File: config.mk
export PLATFORM = asap7
export DESIGN_NAME = cache_refill_ctrl
export DESIGN_NICKNAME = d
export VERILOG_FILES = /design/src/rtl/cache_pkg.sv /design/src/rtl/cache_refill_ctrl.sv
export SDC_FILE = /design/constraint.sdc
export NUM_CORES = 1
export LEC_CHECK = 0
export BUFFER_PORTS_ARGS = -buffer_cell BUFx4_ASAP7_75t_R
export CAP_MARGIN = 0
export CORE_MARGIN = 1.2
export CORE_UTILIZATION = 32
export CORNER = WC
export DETAILED_ROUTE_END_ITERATION = 8
export GPL_ROUTABILITY_DRIVEN = 1
export GPL_TIMING_DRIVEN = 0
export PLACE_DENSITY_LB_ADDON = 0.1
export RECOVER_POWER = 100
export SLEW_MARGIN = 25
export SYNTH_ARGS = -nofsm -noshare
export SYNTH_HDL_FRONTEND = slang
export SYNTH_SLANG_ARGS = --single-unit
File: constraint.sdc
# times in ps, capacitances in fF
create_clock -name clk -period 940 [get_ports clk]
set_input_delay 188 -clock clk [delete_from_list [all_inputs] [get_ports clk]]
set_output_delay 188 -clock clk [all_outputs]
set_load 5 [all_outputs]
File: src/rtl/cache_pkg.sv
// cache_pkg: shared geometry, line field offsets and refill engine state encoding.
package cache_pkg;
   localparam int INDEX_W   = 6;
   localparam int OFFSET_W  = 4;
   localparam int TAG_W     = 32 - INDEX_W - OFFSET_W;
   localparam int WORD_W    = 32;
   localparam int BEATS     = (2 ** OFFSET_W) * 8 / WORD_W;
   localparam int CNT_W     = $clog2(BEATS);
   localparam int LINE_W    = 1 + TAG_W + BEATS * WORD_W;
   localparam int VALID_BIT = LINE_W - 1;
   localparam int TAG_MSB   = LINE_W - 2;
   localparam int TAG_LSB   = BEATS * WORD_W;
   typedef enum logic [2:0] {IDLE, REQ, RECV, WRITE, INV} state_t;
endpackage

File: src/rtl/cache_refill_ctrl.sv
// cache_refill_ctrl: burst-refills one cache line on a miss and sweeps the array on invalidate.
module cache_refill_ctrl
   import cache_pkg::*;
(
   input  logic                      clk,
   input  logic                      rst,
   input  logic                      miss_req,
   input  logic [31:0]               miss_addr,
   output logic                      miss_ready,
   input  logic                      inv_req,
   output logic                      mem_rd_req,
   output logic [31:0]               mem_rd_addr,
   input  logic                      mem_rd_ready,
   input  logic                      mem_rd_valid,
   input  logic [WORD_W-1:0]         mem_rd_data,
   input  logic                      mem_rd_last,
   output logic                      ram_we,
   output logic [INDEX_W-1:0]        ram_w_index,
   output logic [LINE_W-1:0]         ram_data_in,
   output logic                      refill_done,
   output logic [BEATS*WORD_W-1:0]   refill_line,
   output logic                      inv_done,
   output logic                      burst_err
);
   state_t state, state_nx;
   logic [TAG_W-1:0] tag;
   logic [INDEX_W-1:0] index, sweep_cnt;
   logic [CNT_W-1:0] beat_cnt;
   logic [BEATS*WORD_W-1:0] line;
   logic beat, last_beat, accept, unused;
   assign beat = state == RECV && mem_rd_valid;
   assign last_beat = beat_cnt == CNT_W'(BEATS - 1);
   assign accept = state == IDLE && !inv_req && miss_req;
   assign unused = ^miss_addr[OFFSET_W-1:0];
   always_ff @(posedge clk or negedge rst)
      if (!rst) state <= IDLE;
      else state <= state_nx;
   always_comb begin
      state_nx = state;
      case (state)
         IDLE:    state_nx = inv_req ? INV : miss_req ? REQ : IDLE;
         REQ:     state_nx = mem_rd_ready ? RECV : REQ;
         RECV:    state_nx = beat && last_beat ? WRITE : RECV;
         WRITE:   state_nx = IDLE;
         INV:     state_nx = sweep_cnt == '1 ? IDLE : INV;
         default: state_nx = IDLE;
      endcase
   end
   // The beat counter, not mem_rd_last, ends the burst; a misplaced last only flags burst_err.
   always_ff @(posedge clk or negedge rst)
      if (!rst) begin
         tag       <= '0;
         index     <= '0;
         beat_cnt  <= '0;
         sweep_cnt <= '0;
         line      <= '0;
         burst_err <= 1'b0;
      end else begin
         if (accept) begin
            tag   <= miss_addr[31 -: TAG_W];
            index <= miss_addr[OFFSET_W +: INDEX_W];
         end
         if (beat) begin
            line[beat_cnt*WORD_W +: WORD_W] <= mem_rd_data;
            beat_cnt <= beat_cnt + CNT_W'(1);
            if (last_beat != mem_rd_last) burst_err <= 1'b1;
         end
         if (state == INV) sweep_cnt <= sweep_cnt + INDEX_W'(1);
      end
   always_comb begin
      miss_ready  = state == IDLE;
      mem_rd_req  = state == REQ;
      mem_rd_addr = state == REQ ? {tag, index, OFFSET_W'(0)} : '0;
      ram_we      = state == WRITE || state == INV;
      ram_w_index = state == WRITE ? index : state == INV ? sweep_cnt : '0;
      ram_data_in = '0;
      if (state == WRITE) begin
         ram_data_in[VALID_BIT]         = 1'b1;
         ram_data_in[TAG_MSB:TAG_LSB]   = tag;
         ram_data_in[TAG_LSB-1:0]       = line;
      end
      refill_done = state == WRITE;
      refill_line = state == WRITE ? line : '0;
      inv_done    = state == INV && sweep_cnt == '1;
   end
endmodule

==> flow_summary.yaml, run 1 <==
global_route:
  grt_pass1_vias: 9466
  grt_first_pass_wirelength_um: 5650
  grt_start_max_net_pins: 55
  overflow: 0
  grtUsageTotal: 0.0907
synthesis:
  synth_top_cell_area_share: 0.499
  avgSynthCellArea_um2: 0.140
  synth_seq_cells: 168
  synth.area.top_cells: "DFFASRHQNx1 50%, NOR2x1 23%, AO21x1 11%"
  yosysUniqueCellTypes: 26
  syn_area_um2: 128
  synth_most_common_cell: "NOR2x1"
  yosysTopAreaCell: "DFFASRHQNx1"
  ys_seq_area_frac: 0.499
  synthTopCellsByCount: "335 x NOR2x1, 168 x DFFASRHQNx1, 156 x AO21x1"
  synthCells: 909
  ys_async_sr_fraction: 1.00
  yosysWarnings: 1
  yosys_most_used_dff: "DFFASRHQNx1"
placement:
  gp_congestion: 0.551
  place_area_um2: 180
  hpwl_um: 2970
  port_buffers: 385
  dp_cells: 1613
setup_path:
  crit_arrival_ps: 637
  crit_required_ps: 752
  cp_max_fo: 10
  rr_endpoint: "line[28]"
  ff2ff_path_depth: 6
  max_stage_delay_ps: 84
  path_class: "register to output pin"
  cpMaxStageDelayCell: "DFFASRHQNx1"
  critPathCapture: "refill_line[111]"
  crit_buf_inv: 7
  r2r_slack_ps: 463
  crit_chain: "BUFx2, INVx1, OR3x1, BUFx2, BUFx2, BUFx2, NOR2x1, BUFx2, BUFx4"
  crit_top_cell: "BUFx2"
  crit_path_end_kind: "output pin"
  cp.depth: 9
  startpoint: "state[2]"
  cp-start-kind: "register"
  r2r-start: "state[1]"
  critPathTopFamily: "buffers and inverters"
floorplanning:
  num_rows: 73
  ios: 394
  die_area_um2: 501
  initial_utilization: 0.325
  die_h_um: 22.4
  core_um2: 393
  die_width_um: 22.4
clock_tree:
  post_cts_resize_count: 0
  postCtsSetupBuffers: 0
  cts_buffer_depth: 2
  htree_levels: 4
  clkLatencyLatePin_ps: 127
  root_buffer: "BUFx4"
  numCtsBuffers: 17
  ctsHoldBuffers: 0
  cts_sinks: 168
  clkTransAtPathRegs_ps: 23
  cts_tree: "done"
detailed_routing:
  drtPass1Iterations: 4
  drc_errors: 0
  vias_per_cell: 6.09
  drt-total-wl_um: 3790
  drt_iter0_drc: 178
  wl_per_cell_um: 2.31
  drtAntennaViolNets: 0
  vias: 10000
job:
  drv_cap: 0
cells_and_area:
  drive_gt1_frac: 0.418
  instances_no_fill: 1645
  stdcell_area_um2: 183
  syn_to_final_growth_pct: 43.5
  num_antenna_cells: 0
  fin_nets: 1557
  utilization: 0.466
timing:
  post-route-period-util: 0.877
  report.final.slew_viol_count: 104
  tightestPinTransition_ps: 390
  fin_worst_skew_ps: 9.03
  setup_violations: 0
  fin_crit_ps: 825
  fin_setup_tns_ps: 0
  maxSlewHeadroom: -0.220
  rsz0062_at_grt: "false"
  fmax_mhz: 1210
  hold_violations: 0
worst_hold_path:
  hold_class: "primary input to asynchronous set/reset pin"
status:
  violations: "slew limit"
  status: "finished with violations"
power_and_ir_drop:
  power_density_mw_per_mm2: 3760
  ir_drop_v: 0.00136
  leakagePower_nw: 3060
[area by class of cell]
| class | instances | area (um2) |
|---|---|---|
| clock inverters | 4 | 0.321 |
| well taps | 146 | 4.26 |
| inverters | 13 | 0.569 |
| tie cells | 172 | 7.52 |
| clock buffers | 28 | 5.00 |
| flip-flops and latches | 168 | 63.7 |
| fillers | 2150 | 210 |
| multi-input cells | 535 | 48.0 |
| repair buffers | 388 | 39.5 |
| plain buffers | 191 | 14.4 |
[sequential cells by signal, indices dropped and copies added (netlist names)]
name	count
beat_cnt	2
burst_err	1
index	6
line	128
state	3
sweep_cnt	6
tag	22
[worst reg2reg max path: stages, from the launching register on]
cell and delay [ps]:
DFFASRHQNx1 121, INVx1 54, AND5x1 69, BUFx2 60, BUFx2 89, NOR2x1 36, AO21x1 37
[stage by stage]
step           hold WS, ps  setup WS, ps  total power [mW]
2_1_floorplan          111           333             0.499
3_3_place_gp          99.2           292             0.548
3_5_place_dp           101           292             0.550
4_1_cts               50.7           150             0.698
5_1_grt               90.9          74.8             0.714
6_report              95.8           115             0.689
[routing by layer]
layer,global-route usage,up-vias,wire length [um],share of wire
M1,-,3715,-,-
M2,0.203,5361,1470,0.39
M3,0.170,695,1730,0.46
M4,0.0376,247,357,0.094
M5,0.0372,2,236,0.062
M6,0,0,0,0
M7,0,-,0,0
[worst min-delay path by stage]
stage / end
after global routing: index[1]
after global placement: burst_err
after CTS: line[123]
final: line[123]
after floorplan: line[0]
after detailed placement: burst_err
[cell families (layout without fill, tap and decap cells)]
logic type / count (synthesis) / in the layout / synth area share
buffers and inverters: 204 / 624 / 0.124
AND/OR/NAND/NOR: 361 / 361 / 0.249
other: 2 / 172 / 0.000685
flip-flops: 168 / 168 / 0.499
AO/OA/AOI/OAI: 166 / 166 / 0.117
XOR/XNOR: 8 / 8 / 0.0100
[cell usage in the layout (no fill, tap or decap)]
| master | count |
|---|---|
| XNOR2x2 | 3 |
| AND5x1 | 2 |
| INVx3 | 3 |
| OR3x1 | 8 |
| AO22x1 | 1 |
| AO21x1 | 156 |
| NOR2x1 | 335 |
| BUFx12f | 1 |
| OAI21x1 | 2 |
| INVx1 | 13 |
| TIELOx1 | 4 |
| TIEHIx1 | 168 |
| BUFx10 | 20 |
| BUFx8 | 3 |
| BUFx2 | 193 |
| OAI22x1 | 5 |
| OR5x1 | 1 |
| XOR2x2 | 5 |
| NAND2x1 | 2 |
| OR2x2 | 2 |
| BUFx4 | 385 |
| AND2x2 | 3 |
| BUFx3 | 1 |
| DFFASRHQNx1 | 168 |
| OA21x2 | 2 |
| INVx5 | 1 |
| BUFx6f | 4 |
| AND4x1 | 2 |
| OR4x1 | 2 |
| AND3x1 | 4 |
[power by group]
group	internal (mW)	switching, mW
Clock	0.0856	0.0605
Sequential	0.271	0.0662
Combinational	0.112	0.0908
Total	0.468	0.217
Power figures use the tool's default switching activity.
==> inputs of run 2 (changes only) <==
--- a/config.mk
+++ b/config.mk
@@ -13,6 +13,7 @@
 export DETAILED_ROUTE_END_ITERATION = 8
 export GPL_ROUTABILITY_DRIVEN = 1
 export GPL_TIMING_DRIVEN = 0
+export MAX_ROUTING_LAYER = M5
 export PLACE_DENSITY_LB_ADDON = 0.1
 export RECOVER_POWER = 100
 export SLEW_MARGIN = 25
==> run 2 against run 1 <==
  * The flow still finishes with violations (slew limit)
  * First-iteration DRC count decreased by 1.7%
  * Critical path depth unchanged
  * Cell area stayed put
  * Largest power group unchanged
==> flow_summary.yaml, run 2 (synthesis gave the netlist of run 1 again) <==
cells_and_area:
  layout_commonest_cell: "BUFx4"
  largest_reg_flops: 128
  multi_input_area_um2: 48.0
  num_antenna_cells: 0
  final_cell_mix: "385 x BUFx4, 335 x NOR2x1, 193 x BUFx2"
  num-fill-cells: 2150
  stdcell_area_um2: 183
  largest_register: "line"
  largestRegisters: "line (128), tag (22)"
  utilization: 0.466
  fin_nets: 1557
  seqCellArea_um2: 63.7
  syn_to_final_growth_pct: 43.5
  drive_gt1_frac: 0.418
setup_path:
  r2r-start: "state[1]"
  crit_arrival_ps: 637
  max_stage_delay_ps: 84
  cp_max_fo: 10
  cpMaxStageDelayCell: "DFFASRHQNx1"
  crit_chain: "BUFx2, INVx1, OR3x1, BUFx2, BUFx2, BUFx2, NOR2x1, BUFx2, BUFx4"
  cp-start-kind: "register"
  crit_required_ps: 752
  crit_top_cell: "BUFx2"
  startpoint: "state[2]"
  crit_path_end_kind: "output pin"
  path_class: "register to output pin"
clock_tree:
  cts_sinks: 168
  post_cts_resize_count: 0
  clkLatencyLatePin_ps: 128
  numCtsBuffers: 17
  cts_tree: "done"
  postCtsSetupBuffers: 0
  htree_levels: 4
  cts_buffer_depth: 2
  root_buffer: "BUFx4"
  ctsHoldBuffers: 0
  clkTransAtPathRegs_ps: 24
global_route:
  grt_use_m3: 0.168
  grt_pass1_vias: 9505
  grt_start_max_net_pins: 55
  grtUsageTotal: 0.118
  overflow: 0
  top_usage_layer: "M2"
  grt_first_pass_wirelength_um: 5630
  m2_usage: 0.205
  m4_usage: 0.0349
floorplanning:
  die_h_um: 22.4
  num_rows: 73
  ios: 394
  die_area_um2: 501
  initial_utilization: 0.325
  core_um2: 393
  die_width_um: 22.4
detailed_routing:
  drt_iter0_drc: 175
  drt-total-wl_um: 3800
  vias: 9991
  drc_errors: 0
  drtPass1Iterations: 4
  vias_per_cell: 6.07
  wl_per_cell_um: 2.31
  drtAntennaViolNets: 0
timing:
  fin_crit_ps: 825
  tightestPinTransition_ps: 395
  fmax_mhz: 1210
  post-route-period-util: 0.878
  fin_worst_skew_ps: 9.52
  maxSlewHeadroom: -0.235
  report.final.slew_viol_count: 104
  setup_violations: 0
  hold_violations: 0
  rsz0062_at_grt: "false"
  fin_setup_tns_ps: 0
power_and_ir_drop:
  power_frac_seq: 0.490
  p_sw_uw: 218
  ir_drop_v: 0.00136
  power_frac_comb: 0.298
  leakagePower_nw: 3060
  power_uw: 689
  switching_share: 0.316
  p_clk_frac: 0.212
  intPower_uw: 468
  power_density_mw_per_mm2: 3760
status:
  status: "finished with violations"
  violations: "slew limit"
placement:
  port_buffers: 385
  place_area_um2: 180
  hpwl_um: 2970
  gp_congestion: 0.596
job:
  drv_cap: 0
worst_hold_path:
  hold_class: "primary input to asynchronous set/reset pin"
run 2: metal layers:
layer / part of all wire / vias to the layer above / wire length (um)
M1: - / 3715 / -
M2: 0.39 / 5332 / 1480
M3: 0.45 / 693 / 1720
M4: 0.090 / 251 / 342
M5: 0.068 / 0 / 260
M6: 0 / 0 / 0
M7: 0 / - / 0
run 2: critical path, delay by kind of cell (launching register included):
| family | cells | cell delay [ps] |
|---|---|---|
| buf+inv | 7 | 351 |
| simple gates | 2 | 74 |
| flops | 1 | 84 |
run 2: final cells by class:
cell class                      instances  area share
Sequential cell                       168       0.348
Multi-Input combinational cell        535       0.262
Timing Repair Buffer                  388       0.216
Buffer                                191      0.0787
Tie cell                              172      0.0411
Clock buffer                           28      0.0273
Tap cell                              146      0.0232
Inverter                               13     0.00310
Clock inverter                          4     0.00175
run 2: worst paths after layout:
kind,end,slack [ps],cells past startpoint
setup / recovery,refill_line[111],115,9
hold / removal,line[123],96,1
setup reg to reg,line[28],464,6
hold reg to reg,burst_err,100,2
max in group asynchronous,line[75],362,3
min in group clk,burst_err,100,2
run 2: stage by stage:
step / hold slack, ps / std cells / worst slack, ps
2_1_floorplan: 111 / 1079 / 333
3_3_place_gp: 99.2 / 1610 / 292
3_5_place_dp: 101 / 1613 / 292
4_1_cts: 50.6 / 1645 / 150
5_1_grt: 90.9 / 1645 / 74.7
6_report: 95.8 / 1645 / 115
run 2: power by group through the flow:
stage | registers (mW) | clock network (mW) | logic, mW
6_report | 0.338 | 0.146 | 0.205
5_1_grt | 0.343 | 0.155 | 0.215
4_1_cts | 0.338 | 0.149 | 0.210
3_5_place_dp | 0.341 | 0 | 0.209
3_3_place_gp | 0.342 | 0 | 0.206
2_1_floorplan | 0.333 | 0 | 0.166
==> inputs of run 3 (changes only) <==
--- a/config.mk
+++ b/config.mk
@@ -5,12 +5,12 @@
 export SDC_FILE = /design/constraint.sdc
 export NUM_CORES = 1
 export LEC_CHECK = 0
-export BUFFER_PORTS_ARGS = -buffer_cell BUFx4_ASAP7_75t_R
 export CAP_MARGIN = 0
 export CORE_MARGIN = 1.2
-export CORE_UTILIZATION = 32
+export CORE_UTILIZATION = 68
 export CORNER = WC
 export DETAILED_ROUTE_END_ITERATION = 8
+export DONT_BUFFER_PORTS = 1
 export GPL_ROUTABILITY_DRIVEN = 1
 export GPL_TIMING_DRIVEN = 0
 export MAX_ROUTING_LAYER = M5
==> constraint.sdc (replaced) <==
# times in ps, capacitances in fF
create_clock -name clk -period 980 [get_ports clk]
set_input_delay 196 -clock clk [delete_from_list [all_inputs] [get_ports clk]]
set_output_delay 196 -clock clk [all_outputs]
set_load 5 [all_outputs]
==> run 3 against run 2 <==
  * Global-route usage increased by 5.9 points
  * Power decreased by 9.5%
  * First-iteration DRC count increased by 37%
  * Critical path depth decreased by 1
  * Worst hold slack got worse by 53 ps
  * Clock-buffer cell count decreased by 5
  * The flow now finishes without violations
  * Utilization increased by 30 points
  * Clock skew decreased by 1.6 ps
  * Flip-flop and latch count unchanged
==> flow_summary.yaml, run 3 (synthesis gave the netlist of run 1 again) <==
status:
  status: "finished clean"
cells_and_area:
  largest_register: "line"
  drive_gt1_frac: 0.214
  fin_nets: 1169
  largestRegisters: "line (128), tag (22)"
  final_cell_mix: "335 x NOR2x1, 189 x BUFx2, 168 x DFFASRHQNx1, 168 x TIEHIx1, 156 x AO21x1"
  num_antenna_cells: 0
  utilization: 0.770
  layout_commonest_cell: "NOR2x1"
  largest_reg_flops: 128
  syn_to_final_growth_pct: 11.2
global_route:
  grt_first_pass_wirelength_um: 4470
  grt_pass1_vias: 7955
  grt_start_max_net_pins: 169
  grtUsageTotal: 0.177
  overflow: 0
setup_path:
  ff2ff_path_depth: 7
  cp-start-kind: "register"
  crit_required_ps: 784
  crit_path_end_kind: "output pin"
  startpoint: "state[2]"
  path_class: "register to output pin"
  crit_arrival_ps: 644
  r2r_slack_ps: 496
  rr_endpoint: "tag[2]"
  r2r-start: "state[2]"
  cp_max_fo: 10
timing:
  hold_slack_ps: 42.4
  maxSlewHeadroom: 0.195
  report.final.slew_viol_count: 0
  setup_violations: 0
  fmax_mhz: 1190
  tightestPinTransition_ps: 258
  fin_setup_tns_ps: 0
  rsz0062_at_grt: "false"
  post-route-period-util: 0.857
  hold_violations: 0
  fin_crit_ps: 840
  fin_worst_skew_ps: 7.92
floorplanning:
  die_area_um2: 259
  num_rows: 50
  ios: 394
  initial_utilization: 0.692
  die_width_um: 16.1
  core_um2: 184
  die_h_um: 16.1
power_and_ir_drop:
  leakagePower_nw: 1640
  power_density_mw_per_mm2: 4390
  power_uw: 624
  ir_drop_v: 0.00167
detailed_routing:
  drt-total-wl_um: 2970
  drtAntennaViolNets: 0
  vias_per_cell: 7.14
  vias: 8652
  wl_per_cell_um: 2.45
  drt_iter0_drc: 239
  drtPass1Iterations: 4
  drc_errors: 0
clock_tree:
  cts_tree: "done"
  root_buffer: "BUFx4"
  cts_sinks: 168
  cts_buffer_depth: 2
  clkLatencyLatePin_ps: 125
  clkTransAtPathRegs_ps: 25
  post_cts_resize_count: 0
  numCtsBuffers: 17
  htree_levels: 4
  postCtsSetupBuffers: 0
  ctsHoldBuffers: 0
placement:
  port_buffers: 0
  hpwl_um: 2260
  gp_congestion: 0.638
worst_hold_path:
  hold_class: "primary input to asynchronous set/reset pin"
job:
  drv_cap: 0
## run 3: changes by cell type in the layout (fill, tap and decap cells not counted), sizes merged
| cell | before | now |
|---|---|---|
| INV | 17 | 22 |
| BUF | 607 | 214 |
## run 3: per-layer routing
| layer | GRT usage | up-vias | part of all wire | routed length [um] |
|---|---|---|---|---|
| M1 | - | 2939 | - | - |
| M2 | 0.298 | 4564 | 0.31 | 910 |
| M3 | 0.254 | 898 | 0.45 | 1330 |
| M4 | 0.0634 | 251 | 0.16 | 484 |
| M5 | 0.0619 | 0 | 0.082 | 243 |
| M6 | - | 0 | 0 | 0 |
| M7 | - | - | 0 | 0 |
## run 3: worst max path at each step
stage | depth (start not counted) | to | slack [ps]
after floorplan | 8 | refill_line[109] | 365
after CTS | 8 | refill_line[115] | 192
after global routing | 8 | refill_line[113] | 110
after global placement | 8 | refill_line[115] | 329
final | 8 | refill_line[113] | 140
after detailed placement | 8 | refill_line[115] | 328
## run 3: power breakdown
group / switching [mW] / total, mW / internal (mW)
clock network: 0.0596 / 0.131 / 0.0709
registers: 0.0644 / 0.325 / 0.260
logic: 0.0800 / 0.168 / 0.0872
## run 3: worst max-delay path, stage by stage, from the launching register on
cell,delay [ps]
DFFASRHQNx1,86
BUFx2,49
INVx1,29
OR3x1,29
BUFx2,35
BUFx2,68
BUFx2,85
NOR2x1,70
BUFx2,63
## run 3: per-stage QoR
| step | cell area (um2) | cells | worst slack (ps) |
|---|---|---|---|
| floorplan | 135 | 1079 | 365 |
| global placement | 138 | 1179 | 329 |
| detailed placement | 138 | 1179 | 328 |
| CTS | 143 | 1211 | 192 |
| global route | 142 | 1211 | 110 |
| finish | 142 | 1211 | 140 |
## run 3: area by class of cell
type,count,area [um2]
flip-flops and latches,168,63.7
multi-input cells,535,48.0
fillers,1003,42.4
plain buffers,191,14.4
tie cells,172,7.52
clock buffers,23,4.14
well taps,100,2.92
clock inverters,9,0.802
inverters,13,0.569
